[src/rtl/median_filter_pkg.sv]
// Shared types for the 3x3 streaming median filter: pixel width, pixel and column types.
package median_filter_pkg;
  localparam int PIX_W = 5;
  localparam int ROWS  = 3;
  localparam int COLS  = 3;

  typedef logic [PIX_W-1:0] pixel_t;
  typedef pixel_t [ROWS-1:0] col_t;
endpackage

[src/rtl/median_filter_if.sv]
// Column-in / median-out stream between the column reader and the median filter.
interface median_filter_if;
  import median_filter_pkg::*;

  pixel_t pixel_in1;
  pixel_t pixel_in2;
  pixel_t pixel_in3;
  logic   enable;
  pixel_t pixel_out;
  logic   readable;

  modport master (
    output pixel_in1, pixel_in2, pixel_in3, enable,
    input  pixel_out, readable
  );

  modport slave (
    input  pixel_in1, pixel_in2, pixel_in3, enable,
    output pixel_out, readable
  );
endinterface

[src/rtl/median_sort3.sv]
// Three-input sorting network of three compare-exchanges: min / median / max.
module median_sort3
  import median_filter_pkg::*;
(
  input  pixel_t a_i,
  input  pixel_t b_i,
  input  pixel_t c_i,
  output pixel_t lo_o,
  output pixel_t mid_o,
  output pixel_t hi_o
);
  pixel_t x_lo, x_hi, y_lo;

  always_comb begin
    x_lo  = (a_i  < b_i)  ? a_i  : b_i;
    x_hi  = (a_i  < b_i)  ? b_i  : a_i;
    y_lo  = (x_hi < c_i)  ? x_hi : c_i;
    hi_o  = (x_hi < c_i)  ? c_i  : x_hi;
    lo_o  = (x_lo < y_lo) ? x_lo : y_lo;
    mid_o = (x_lo < y_lo) ? y_lo : x_lo;
  end
endmodule

[src/rtl/median_filter.sv]
// 3x3 median over the last three columns; window shifts every clock, median is combinational
// from the window registers, readable is enable delayed by one edge.
module median_filter
  import median_filter_pkg::*;
(
  input  logic            clk,
  input  logic            reset,
  median_filter_if.slave  bus
);
  col_t [COLS-1:0] win_q, win_d;
  logic            rdy_q;
  col_t            col_in;

  assign col_in = {bus.pixel_in1, bus.pixel_in2, bus.pixel_in3};

  // Index 0 is the newest column; the oldest falls off the top.
  always_comb begin
    win_d = {win_q[COLS-2:0], col_in};
  end

  always_ff @(posedge clk or negedge reset) begin
    if (!reset) begin
      win_q <= '0;
      rdy_q <= 1'b0;
    end else begin
      win_q <= win_d;
      rdy_q <= bus.enable;
    end
  end

  pixel_t [COLS-1:0] c_lo, c_mid, c_hi;

  for (genvar g = 0; g < COLS; g++) begin : g_col
    median_sort3 u_sort (
      .a_i  (win_q[g][0]),
      .b_i  (win_q[g][1]),
      .c_i  (win_q[g][2]),
      .lo_o (c_lo[g]),
      .mid_o(c_mid[g]),
      .hi_o (c_hi[g])
    );
  end

  // Median of nine = median(max of column mins, median of column medians, min of column maxes).
  pixel_t max_lo, med_mid, min_hi;
  pixel_t lo_a, lo_b, mi_a, mi_b, hi_a, hi_b, fin_a, fin_b;

  median_sort3 u_grp_lo (.a_i(c_lo[0]),  .b_i(c_lo[1]),  .c_i(c_lo[2]),
                         .lo_o(lo_a),   .mid_o(lo_b),    .hi_o(max_lo));
  median_sort3 u_grp_mid(.a_i(c_mid[0]), .b_i(c_mid[1]), .c_i(c_mid[2]),
                         .lo_o(mi_a),   .mid_o(med_mid), .hi_o(mi_b));
  median_sort3 u_grp_hi (.a_i(c_hi[0]),  .b_i(c_hi[1]),  .c_i(c_hi[2]),
                         .lo_o(min_hi), .mid_o(hi_a),    .hi_o(hi_b));
  median_sort3 u_final  (.a_i(max_lo),   .b_i(med_mid),  .c_i(min_hi),
                         .lo_o(fin_a),  .mid_o(bus.pixel_out), .hi_o(fin_b));

  logic unused_grp;
  assign unused_grp = ^{lo_a, lo_b, mi_a, mi_b, hi_a, hi_b, fin_a, fin_b};

  assign bus.readable = rdy_q;
endmodule

[src/flat_wrapper.sv]
// flat-port wrapper written by rule: the top's interface ports become plain ports
module median_filter_flat import median_filter_pkg::*;
  (clk, reset, bus_pixel_in1, bus_pixel_in2, bus_pixel_in3, bus_enable, bus_pixel_out, bus_readable);
  median_filter_if bus_i ();
  input  logic clk;
  input  logic reset;
  input wire logic [$bits(bus_i.pixel_in1)-1:0] bus_pixel_in1;
  input wire logic [$bits(bus_i.pixel_in2)-1:0] bus_pixel_in2;
  input wire logic [$bits(bus_i.pixel_in3)-1:0] bus_pixel_in3;
  input wire logic [$bits(bus_i.enable)-1:0] bus_enable;
  output wire logic [$bits(bus_i.pixel_out)-1:0] bus_pixel_out;
  output wire logic [$bits(bus_i.readable)-1:0] bus_readable;
  assign bus_i.pixel_in1 = bus_pixel_in1;
  assign bus_i.pixel_in2 = bus_pixel_in2;
  assign bus_i.pixel_in3 = bus_pixel_in3;
  assign bus_i.enable = bus_enable;
  assign bus_pixel_out = bus_i.pixel_out;
  assign bus_readable = bus_i.readable;
  median_filter u_core (.clk(clk), .reset(reset), .bus(bus_i));
endmodule
[config.mk]
export PLATFORM = ihp-sg13g2
export DESIGN_NAME = median_filter_flat
export DESIGN_NICKNAME = d
export VERILOG_FILES = /design/src/rtl/median_filter_pkg.sv /design/src/rtl/median_filter_if.sv /design/src/rtl/median_sort3.sv /design/src/rtl/median_filter.sv /design/src/flat_wrapper.sv
export SDC_FILE = /design/constraint.sdc
export NUM_CORES = 1
export LEC_CHECK = 0
export ABC_AREA = 1
export BUFFER_PORTS_ARGS = -buffer_cell sg13g2_buf_4
export CORE_ASPECT_RATIO = 1.5
export CORE_MARGIN = 25
export CORE_UTILIZATION = 59
export DETAILED_ROUTE_END_ITERATION = 10
export PLACE_DENSITY = 0.88
export SLEW_MARGIN = 5
export SYNTH_ARGS = -nofsm -noshare
export SYNTH_HDL_FRONTEND = slang
export SYNTH_HIERARCHICAL = 1
export SYNTH_SLANG_ARGS = --single-unit
export TNS_END_PERCENT = 10
[constraint.sdc]
create_clock -name clk -period 12.3 [get_ports clk]
set_input_delay 1.845 -clock clk [delete_from_list [all_inputs] [get_ports clk]]
set_output_delay 1.845 -clock clk [all_outputs]
set_load 0.02 [all_outputs]
---- Yosys cells after proc, flatten, opt, wreduce, memory -nomap -nowiden ----
Index checks and enable logic that the tools add are counted.
operators by class
  $add $sub $neg .......................... 0
  multipliers ............................. 0
  divide/modulo/power cells ............... 0
  magnitude comparators ................... 20
  eq/ne operators ......................... 0
  shifts and indexed selects .............. 0
  muxes and demuxes ....................... 32
  bitwise operators ....................... 0
  reduce and logical (&&, ||, !) cells .... 0
operators with widths
  kind                        number
  5-bit two-way mux           32
  5-bit less-than comparator  20
word-level totals
  register bits after elaboration ......... 46
  latch bits .............................. 0
  bits in writable memories ............... 0
  memory bits (read-only) ................. 0
  bits of input ports ..................... 18
  output and inout port bits .............. 6
  memories kept ........................... 0

---- Longest topological paths before layout ----
Gate-level depths: netlist of the first run.
  depth after elaboration ................. 18
  gate-level depth with buffers ........... 72

---- By module ----
The synthesis of the first run kept the hierarchy.
modules (own cells, without submodules)
  module         times used  cells an instance  area an instance (µm²)  sequential area each (µm²)
  median_sort3   7           135                1101.3                  0.0
  median_filter  1           46                 2253.5                  2253.5

---- Worst setup path after synthesis of the first run ----
Ideal clock, no wire load.
  path kind ............................... reg-to-output
  from .................................... register u_core.win_q, in the netlist u_core/win_d[19]
  to ...................................... output bus_pixel_out[1]
  data arrival time ....................... 4.821 ns
  path slack .............................. 5.634 ns
  cell stages (with the launch flop) ...... 68
  path through ............................ dfrbpq_1 -> xnor2_1 -> nand2_1 -> nor2b_2 -> nand2_2 -> nand2_2 -> buf_8 -> nand2_1 -> o21ai_1 -> nor2_1 -> nor2_1 -> nand2_1 -> nand2_2 -> nand2_2 -> buf_4 -> o21ai_1 -> nor2_1 -> nor2_2 -> [32 not listed] -> nand2_2 -> buf_8 -> nand2_1 -> o21ai_1 -> nor2_1 -> nor2_1 -> nand2_1 -> nand2_2 -> nand2_2 -> buf_4 -> o21ai_1 -> nor2_1 -> nor2_2 -> nand2_2 -> nand2_2 -> nand2_2 -> nand2_1 -> nand2_1
RTL lines
  element                 line                 source
  start, declared         median_filter.sv:10  col_t [COLS-1:0] win_q, win_d;
  start signal, assigned  median_filter.sv:26  win_q <= win_d;
  end, declared           flat_wrapper.sv:11   output wire logic [$bits(bus_i.pixel_out)-1:0] bus_pixel_out;

==> impl_metrics.env, run 1 <==
export IMPL_setup_viol=0
export IMPL_portBuffers=23
export IMPL_final_nets=911
export IMPL_sw_frac_of_total_pct=45.05
export IMPL_syn_to_final_growth_pct=4.362
export IMPL_yosysWarningCount=11
export IMPL_metal2_length_mm=8.911
export IMPL_grt_pass1_wl_mm=25.09
export IMPL_startpoint_type="register"
export IMPL_fp_row_count=39
export IMPL_drv_fanout=0
export IMPL_netlist_instances=858
export IMPL_drv_slew=0
export IMPL_cts_tree="built"
export IMPL_grt_overflow=0
export IMPL_antenna_found_initial=0
export IMPL_power_density_nw_per_um2=88.97
export IMPL_core_area_um2=14720
export IMPL_p_seq_share_pct=25.4
export IMPL_ant_nets=0
export IMPL_critPathCaptureType="output pin"
export IMPL_worst_path_stages=73
export IMPL_timing_rr_start="u_core/win_d[17]"
export IMPL_synth_fp_nets=876
export IMPL_max_cap_violations=0
export IMPL_finClkSkew_ps=2.501
export IMPL_grt_max_degree=9
export IMPL_crit_top_cell="nand2_1"
export IMPL_peakVddDrop_mv=1.792
export IMPL_timing_worst_setup_path_type="reg -> out"
export IMPL_min_path_type="reg -> reg"
export IMPL_fin_crit_ps=7393
export IMPL_internal_power_mw=0.4537
export IMPL_totalWireLength_mm=15.38
export IMPL_drtIter0Drc=379
export IMPL_cts_setup_buffers=0
export IMPL_insertion_delay_ps=170
export IMPL_critPathRequiredTime_ps=10450
export IMPL_groute_usage_overall_pct=7.109
export IMPL_route_detailed_drc=0
export IMPL_clk_path_buf_depth=2
export IMPL_cp_top_family="simple AND/OR/NAND/NOR gates"
export IMPL_fmax_ghz=0.1353
export IMPL_grt_pass1_vias=4354
export IMPL_fin_util_pct=63.12
export IMPL_finalHoldViolCount=0
export IMPL_drive_above_1_share_pct=14.89
export IMPL_clk_pin_slew_ps=30
export IMPL_setup_tns_ps=0
export IMPL_tap_cells=0
export IMPL_power_switching_mw=0.3724
export IMPL_diodes=0
export IMPL_slew_headroom_pct=88.39
export IMPL_die_area_um2=30120
export IMPL_syn_area_per_cell_um2=10.37
export IMPL_status="finished clean"
export IMPL_pwr_share_comb_pct=64.0
export IMPL_root_buffer="buf_8"
export IMPL_endpoint="bus_pixel_out[2]"
export IMPL_wl_metal3_mm=5.166
export IMPL_die_w_um=150.3
export IMPL_arrival_ps=5550
export IMPL_rsz0062_at_grt="no"
export IMPL_vias=5133
export IMPL_htreeDepth=3
export IMPL_leakagePower_nw=373.4
export IMPL_numCtsBuffers=9
export IMPL_place_congestion=0.5013
export IMPL_clock_sinks=46
export IMPL_routedWlPerCell_um=17.23
export IMPL_period_share_pct=60.10
export IMPL_crit_buf_inv=9
export IMPL_cp_slowest_cell="dfrbpq_1"
export IMPL_firstDrtPassIters=5
export IMPL_rr_endpoint="u_core/win_d[32]"
export IMPL_syn_cell_area_um2=8901
export IMPL_startpoint="u_core/win_d[32]"
export IMPL_clock_power_share_pct=10.7
export IMPL_worst_slew_pin_transition_ps=291.0
export IMPL_cts_hold_buf=0
export IMPL_path_max_fanout=8
export IMPL_viasPerCell=5.748
export IMPL_cpPeakStageDelay_ps=220
export IMPL_ff2ff_path_depth=0
export IMPL_metal4_length_mm=1.304
export IMPL_reg2reg_slack_ps=11910
export IMPL_die_h_um=200.4
export IMPL_hpwl_mm=13.09
export IMPL_cts_resized=0
export IMPL_initial_core_util_pct=60.48
export IMPL_ioPinCount=24
==> registers in the layout (all words and copies together), names as in the netlist <==
name,cells
u_core/bus.readable,1
u_core/win_d,30
u_core/win_q,15
==> per-layer routing <==
layer | track usage (%) | part of all wire, % | vias up
Metal1 | - | - | 2759
Metal4 | 0.6129 | 8.5 | 0
Metal5 | 0 | 0 | -
Metal3 | 8.308 | 34 | 177
Metal2 | 21.07 | 58 | 2197
==> cell type report <==
cell class	instances	area [µm²]
Clock buffer	9	212.3
Clock inverter	2	10.89
Fill cell	878	5429
Inverter	121	722.1
Multi-Input combinational cell	671	5605
Sequential cell	46	2253
Timing Repair Buffer	44	486.3
==> power groups by stage <==
stage / combinational, mW / clock [mW] / sequential, mW
after floorplan: 0.429 / 0 / 0.209
after global placement: 0.520 / 0 / 0.211
after detailed placement: 0.527 / 0 / 0.211
after CTS: 0.529 / 0.0898 / 0.210
after global routing: 0.593 / 0.0959 / 0.210
final: 0.529 / 0.0881 / 0.210
==> metrics by stage <==
stage	setup WS (ps)	hold slack, ps	power [mW]	cells	instance area, µm²
2_1_floorplan	5819	193.0	0.6385	858	8901
3_3_place_gp	5295	207.3	0.7305	882	9067
3_5_place_dp	5170	207.7	0.7384	882	9067
4_1_cts	4970	213.4	0.8282	893	9290
5_1_grt	4225	222.8	0.8996	893	9290
6_report	4907	213.2	0.8265	893	9290
==> how the worst min path moves through the flow <==
stage | start | endpoint | cells after the start
floorplan | u_core/win_d[25] | u_core/win_d[40] | 0
global placement | u_core/win_d[40] | u_core/win_q[40] | 0
detailed placement | u_core/win_d[40] | u_core/win_q[40] | 0
CTS | u_core/win_d[40] | u_core/win_q[40] | 0
global route | u_core/win_d[40] | u_core/win_q[40] | 0
finish | u_core/win_d[40] | u_core/win_q[40] | 0
==> layout by cell type (no fill, tap or decap) <==
| cell type | count |
|---|---|
| nand2b_1 | 7 |
| and2_1 | 6 |
| buf_1 | 21 |
| inv_4 | 7 |
| xnor2_1 | 7 |
| o21ai_1 | 42 |
| buf_8 | 9 |
| nor2b_1 | 13 |
| nand2_2 | 53 |
| inv_1 | 102 |
| nand2_1 | 286 |
| a22oi_1 | 13 |
| nor2_1 | 101 |
| nand3_1 | 94 |
| dfrbpq_1 | 46 |
| inv_2 | 14 |
| nor2b_2 | 7 |
| buf_4 | 23 |
| nor2_2 | 20 |
| a21oi_1 | 22 |
No activity file was read; power rests on OpenSTA's default activity.
==> inputs of run 2 (changes only) <==
--- a/config.mk
+++ b/config.mk
@@ -5,13 +5,13 @@
 export SDC_FILE = /design/constraint.sdc
 export NUM_CORES = 1
 export LEC_CHECK = 0
-export ABC_AREA = 1
+export ABC_AREA = 0
 export BUFFER_PORTS_ARGS = -buffer_cell sg13g2_buf_4
 export CORE_ASPECT_RATIO = 1.5
 export CORE_MARGIN = 25
 export CORE_UTILIZATION = 59
 export DETAILED_ROUTE_END_ITERATION = 10
-export PLACE_DENSITY = 0.88
+export PLACE_DENSITY = 0.86
 export SLEW_MARGIN = 5
 export SYNTH_ARGS = -nofsm -noshare
 export SYNTH_HDL_FRONTEND = slang
==> constraint.sdc (replaced) <==
create_clock -name clk -period 7.7 [get_ports clk]
set_input_delay 1.155 -clock clk [delete_from_list [all_inputs] [get_ports clk]]
set_output_delay 1.155 -clock clk [all_outputs]
set_load 0.02 [all_outputs]
==> run 2 against run 1 <==
Against the previous run: final area increased by 62%; critical path type unchanged; critical endpoint unchanged; utilization decreased by 0.66 points; setup slack got worse by 4700 ps; clock power increased by 67%; global-route usage increased by 3.1 points; die area increased by 44%; combinational power increased to 3.2 times the previous value; highest routed layer is now Metal5; synthesized cell count increased by 53%; total power increased to 2.6 times the previous value.
==> impl_metrics.env, run 2 <==
export IMPL_cp_top_family="simple AND/OR/NAND/NOR gates"
export IMPL_antenna_found_initial=0
export IMPL_period_share_pct=97.92
export IMPL_diodes=0
export IMPL_finalHoldWorstSlack_ps=228.5
export IMPL_die_w_um=178.4
export IMPL_max_cap_violations=0
export IMPL_final_common_cell="a21oi_1"
export IMPL_fmax_ghz=0.1326
export IMPL_startpoint_type="register"
export IMPL_timing_worst_setup_path_type="reg -> out"
export IMPL_drive_above_1_share_pct=9.170
export IMPL_final_nets=1403
export IMPL_wl_metal3_mm=11.28
export IMPL_min_path_type="reg -> reg"
export IMPL_tap_cells=0
export IMPL_die_area_um2=43300
export IMPL_cp_slowest_cell="a221oi_1"
export IMPL_syn_area_per_cell_um2=11.13
export IMPL_portBuffers=23
export IMPL_arrival_ps=6380
export IMPL_drv_fanout=0
export IMPL_groute_usage_overall_pct=10.24
export IMPL_p_total_mw=2.173
export IMPL_leakagePower_nw=641.8
export IMPL_path_max_fanout=8
export IMPL_netlist_instances=1312
export IMPL_grt_max_degree=9
export IMPL_crit_buf_inv=8
export IMPL_power_density_nw_per_um2=144.1
export IMPL_htreeDepth=3
export IMPL_final_cell_mix="a21oi_1, o21ai_1, nor2_1, nand2_1, buf_1"
export IMPL_insertion_delay_ps=170
export IMPL_viasPerCell=7.394
export IMPL_metal2_length_mm=16.78
export IMPL_nFillCells=1305
export IMPL_clk_pin_slew_ps=30
export IMPL_worst_slew_pin_transition_ps=416.0
export IMPL_vias=10240
export IMPL_syn_to_final_growth_pct=3.244
export IMPL_grt_pass1_vias=8509
export IMPL_setup_tns_ps=0
export IMPL_peakVddDrop_mv=6.333
export IMPL_critPathRequiredTime_ps=6550
export IMPL_setup_viol=0
export IMPL_ant_nets=0
export IMPL_totalWireLength_mm=34.25
export IMPL_clk_path_buf_depth=2
export IMPL_cpPeakStageDelay_ps=260
export IMPL_fin_crit_ps=7540
export IMPL_routedWlPerCell_um=24.73
export IMPL_timing_final_ws_setup_ps=160.0
export IMPL_initial_core_util_pct=60.50
export IMPL_status="finished clean"
export IMPL_fp_row_count=50
export IMPL_firstDrtPassIters=6
export IMPL_critPathCaptureType="output pin"
export IMPL_grt_pass1_wl_mm=53.17
export IMPL_hpwl_mm=26.91
export IMPL_metal4_length_mm=6.139
export IMPL_post_place_ws_ps=19.70
export IMPL_finClkSkew_ps=2.288
export IMPL_finalHoldViolCount=0
export IMPL_cts_tree="built"
export IMPL_root_buffer="buf_8"
export IMPL_grt_overflow=0
export IMPL_yosysWarningCount=11
export IMPL_die_h_um=242.7
export IMPL_numCtsBuffers=9
export IMPL_syn_cell_area_um2=14600
export IMPL_clock_sinks=46
export IMPL_slew_headroom_pct=83.41
export IMPL_place_congestion=0.5694
export IMPL_synth_fp_nets=1330
export IMPL_ioPinCount=24
export IMPL_route_detailed_drc=0
export IMPL_core_area_um2=24130
export IMPL_drv_slew=0
export IMPL_drtIter0Drc=1168
export IMPL_largest_register_ffs=30
## run 2: path summary, 6_finish.rpt
kind                                   from                to  slack, ps  depth (start not counted)
max                        u_core/win_d[40]  bus_pixel_out[2]        160                         41
min                        u_core/win_d[26]  u_core/win_d[41]        230                          0
max reg2reg                u_core/win_d[33]  u_core/win_q[33]       7080                          1
min reg2reg                u_core/win_d[26]  u_core/win_d[41]        230                          0
max in group asynchronous             reset  u_core/win_d[36]       5810                          4
min in group asynchronous             reset  u_core/win_q[43]       1170                          1
## run 2: area by class of cell
class	count	area, µm²	area share (%)
inverters	83	457.2	3.034
flip-flops and latches	46	2255	14.96
repair buffers	163	1379	9.149
multi-input cells	1082	10760	71.37
clock inverters	2	10.89	0.07223
clock buffers	9	212.3	1.408
## run 2: timing repair
item	CTS	global route
hold endpoints to repair	0	0
setup endpoints to repair	4	4
gates resized for setup	0	27
setup buffers	10	45
hold buffers	0	0
pin swaps	6	24
## run 2: metal layers
metal   track usage, %  up-vias  share of wire [%]
Metal5               0        -               0.17
Metal1               -     4807                  -
Metal2           29.40     4555                 49
Metal3           11.25      856                 33
Metal4           2.679       22                 18
## run 2: metrics by stage
| step | cells | util (%) | instance area [µm²] |
|---|---|---|---|
| detailed placement | 1319 | 59.43 | 14340 |
| global placement | 1319 | 59.43 | 14340 |
| CTS | 1340 | 60.68 | 14640 |
| floorplan | 1312 | - | 14600 |
| finish | 1385 | 62.46 | 15070 |
| global route | 1385 | 62.46 | 15070 |
## run 2: power by group
part	switching, mW	internal, mW	total [mW]
combinational	0.996	0.690	1.69
sequential	0.0119	0.327	0.339
clock	0.0602	0.0866	0.147
==> inputs of run 3 (changes only) <==
--- a/config.mk
+++ b/config.mk
@@ -9,9 +9,10 @@
 export BUFFER_PORTS_ARGS = -buffer_cell sg13g2_buf_4
 export CORE_ASPECT_RATIO = 1.5
 export CORE_MARGIN = 25
-export CORE_UTILIZATION = 59
+export CORE_UTILIZATION = 55
 export DETAILED_ROUTE_END_ITERATION = 10
-export PLACE_DENSITY = 0.86
+export PLACE_DENSITY = 0.82
+export REMOVE_ABC_BUFFERS = 1
 export SLEW_MARGIN = 5
 export SYNTH_ARGS = -nofsm -noshare
 export SYNTH_HDL_FRONTEND = slang
==> run 3 against run 2 <==
Against the previous run: first-iteration DRC count is 6.5% lower; non-clock buffer count is 10 higher; combinational power hardly changed; sequential cell count stayed put; sequential power hardly changed; clock-buffer cell count stayed put.
==> impl_metrics.env, run 3 (same netlist as run 2, synthesis figures left out) <==
export IMPL_numCtsBuffers=9
export IMPL_peakVddDrop_mv=8.673
export IMPL_final_nets=1413
export IMPL_cp_slowest_cell="dfrbpq_1"
export IMPL_cpPeakStageDelay_ps=270
export IMPL_totalWireLength_mm=34.37
export IMPL_syn_to_final_growth_pct=3.753
export IMPL_fp_row_count=52
export IMPL_critPathCaptureType="output pin"
export IMPL_p_total_mw=2.150
export IMPL_fin_area_um2=15150
export IMPL_arrival_ps=6240
export IMPL_die_h_um=249.5
export IMPL_drtIter0Drc=1092
export IMPL_root_buffer="buf_8"
export IMPL_clk_path_buf_depth=2
export IMPL_groute_usage_overall_pct=9.538
export IMPL_setup_tns_ps=0
export IMPL_hold_start="u_core/win_d[32]"
export IMPL_core_area_um2=26040
export IMPL_min_path_type="reg -> reg"
export IMPL_internal_power_mw=1.095
export IMPL_hpwl_mm=26.99
export IMPL_max_cap_violations=0
export IMPL_ant_nets=0
export IMPL_clk_pin_slew_ps=30
export IMPL_drv_fanout=0
export IMPL_grt_pass1_wl_mm=52.45
export IMPL_grt_overflow=0
export IMPL_fmax_ghz=0.1352
export IMPL_die_w_um=183.0
export IMPL_routedWlPerCell_um=24.64
export IMPL_pwr_share_comb_pct=77.5
export IMPL_rr_endpoint="u_core/win_q[38]"
export IMPL_clock_sinks=46
export IMPL_fin_crit_ps=7396
export IMPL_viasPerCell=7.324
export IMPL_leakagePower_nw=742.5
export IMPL_crit_top_cell="a221oi_1"
export IMPL_diodes=0
export IMPL_vias=10217
export IMPL_status="finished clean"
export IMPL_power_switching_mw=1.054
export IMPL_startpoint_type="register"
export IMPL_grt_max_degree=9
export IMPL_cts_hold_buf=0
export IMPL_route_detailed_drc=0
export IMPL_path_max_fanout=8
export IMPL_place_congestion=0.6256
export IMPL_min_path_cells=0
export IMPL_die_area_um2=45670
export IMPL_finalHoldWorstSlack_ps=250.4
export IMPL_tap_cells=0
export IMPL_drive_above_1_share_pct=9.104
export IMPL_final_cell_mix="a21oi_1, o21ai_1, nor2_1, buf_1, nand2_1"
export IMPL_sw_frac_of_total_pct=49.03
export IMPL_finalHoldViolCount=0
export IMPL_clock_power_share_pct=6.8
export IMPL_p_seq_share_pct=15.7
export IMPL_ioPinCount=24
export IMPL_timing_rr_start="u_core/win_d[38]"
export IMPL_period_share_pct=96.06
export IMPL_slew_headroom_pct=82.77
export IMPL_reg2reg_slack_ps=7080
export IMPL_ff2ff_path_depth=1
export IMPL_setup_viol=0
export IMPL_drv_slew=0
export IMPL_htreeDepth=3
export IMPL_whs_endpoint="u_core/win_q[32]"
export IMPL_cts_tree="built"
export IMPL_antenna_found_initial=0
export IMPL_timing_worst_setup_path_type="reg -> out"
export IMPL_firstDrtPassIters=5
export IMPL_portBuffers=23
export IMPL_largest_register_ffs=30
export IMPL_finClkSkew_ps=4.141
export IMPL_critPathRequiredTime_ps=6550
export IMPL_grt_pass1_vias=8447
export IMPL_worst_slew_pin_transition_ps=431.9
export IMPL_dpl_cell_area_um2=14330
export IMPL_initial_core_util_pct=56.06
export IMPL_final_common_cell="a21oi_1"
export IMPL_power_density_nw_per_um2=142.0
export IMPL_insertion_delay_ps=170
## run 3: cell types whose count changed in the layout (fill, tap and decap cells not counted), moves of 2 or more
| cell | previous run | this run |
|---|---|---|
| buf_1 | 124 | 133 |
| a21o_1 | 34 | 31 |
| a21o_2 | 3 | 6 |
| buf_4 | 23 | 25 |
| inv_1 | 82 | 84 |
| inv_2 | 3 | 1 |
## run 3: cell type report
type	instances	area [µm²]
repair buffers	173	1464
clock inverters	2	10.89
clock buffers	9	212.3
multi-input cells	1082	10750
flip-flops and latches	46	2255
inverters	83	453.6
fillers	1540	10890
## run 3: what timing repair did
item,CTS,global route
setup buffers,1,65
pin swaps,2,30
cloned,0,0
endpoints found under the setup margin,4,4
resized for setup,0,27
## run 3: how the worst max path moves through the flow
stage                     startpoint          endpoint  depth (start not counted)
floorplan           u_core/win_d[19]  bus_pixel_out[2]                         33
global placement    u_core/win_q[37]  bus_pixel_out[2]                         37
detailed placement  u_core/win_q[37]  bus_pixel_out[2]                         37
CTS                 u_core/win_q[37]  bus_pixel_out[2]                         36
global route        u_core/win_d[25]  bus_pixel_out[1]                         40
finish              u_core/win_d[19]  bus_pixel_out[2]                         40
## run 3: layer usage
metal | track usage, % | part of all wire (%) | vias to the layer above | routed length [µm]
Metal1 | - | - | 4832 | -
Metal3 | 10.68 | 33 | 814 | 11400
Metal5 | 0 | 0.16 | - | 54
Metal4 | 2.289 | 18 | 24 | 6094
Metal2 | 27.45 | 49 | 4547 | 16820
## run 3: through the flow
| stage | cells | setup slack (ps) | util [%] |
|---|---|---|---|
| final | 1395 | 303.6 | 58.17 |
| after global routing | 1395 | -172.5 | 58.17 |
| after CTS | 1330 | 9.185 | 55.92 |
| after detailed placement | 1318 | 56.74 | 55.04 |
| after global placement | 1318 | 230.7 | 55.04 |
| after floorplan | 1211 | 856.9 | - |
## run 3: critical path, delay by kind of cell (launching register included)
kind / cells / cell delay [ps]
AO/OA/AOI/OAI: 16 / 1850
buffers and inverters: 8 / 1150
flip-flops: 1 / 270
multiplexers: 5 / 890
AND/OR/NAND/NOR: 11 / 1880
## run 3: power by group through the flow
stage          sequential [mW]  combinational [mW]  clock [mW]
2_1_floorplan            0.341                1.15           0
3_3_place_gp             0.339                1.53           0
3_5_place_dp             0.340                1.56           0
4_1_cts                  0.337                1.57       0.148
5_1_grt                  0.339                1.83       0.157
6_report                 0.338                1.67       0.146
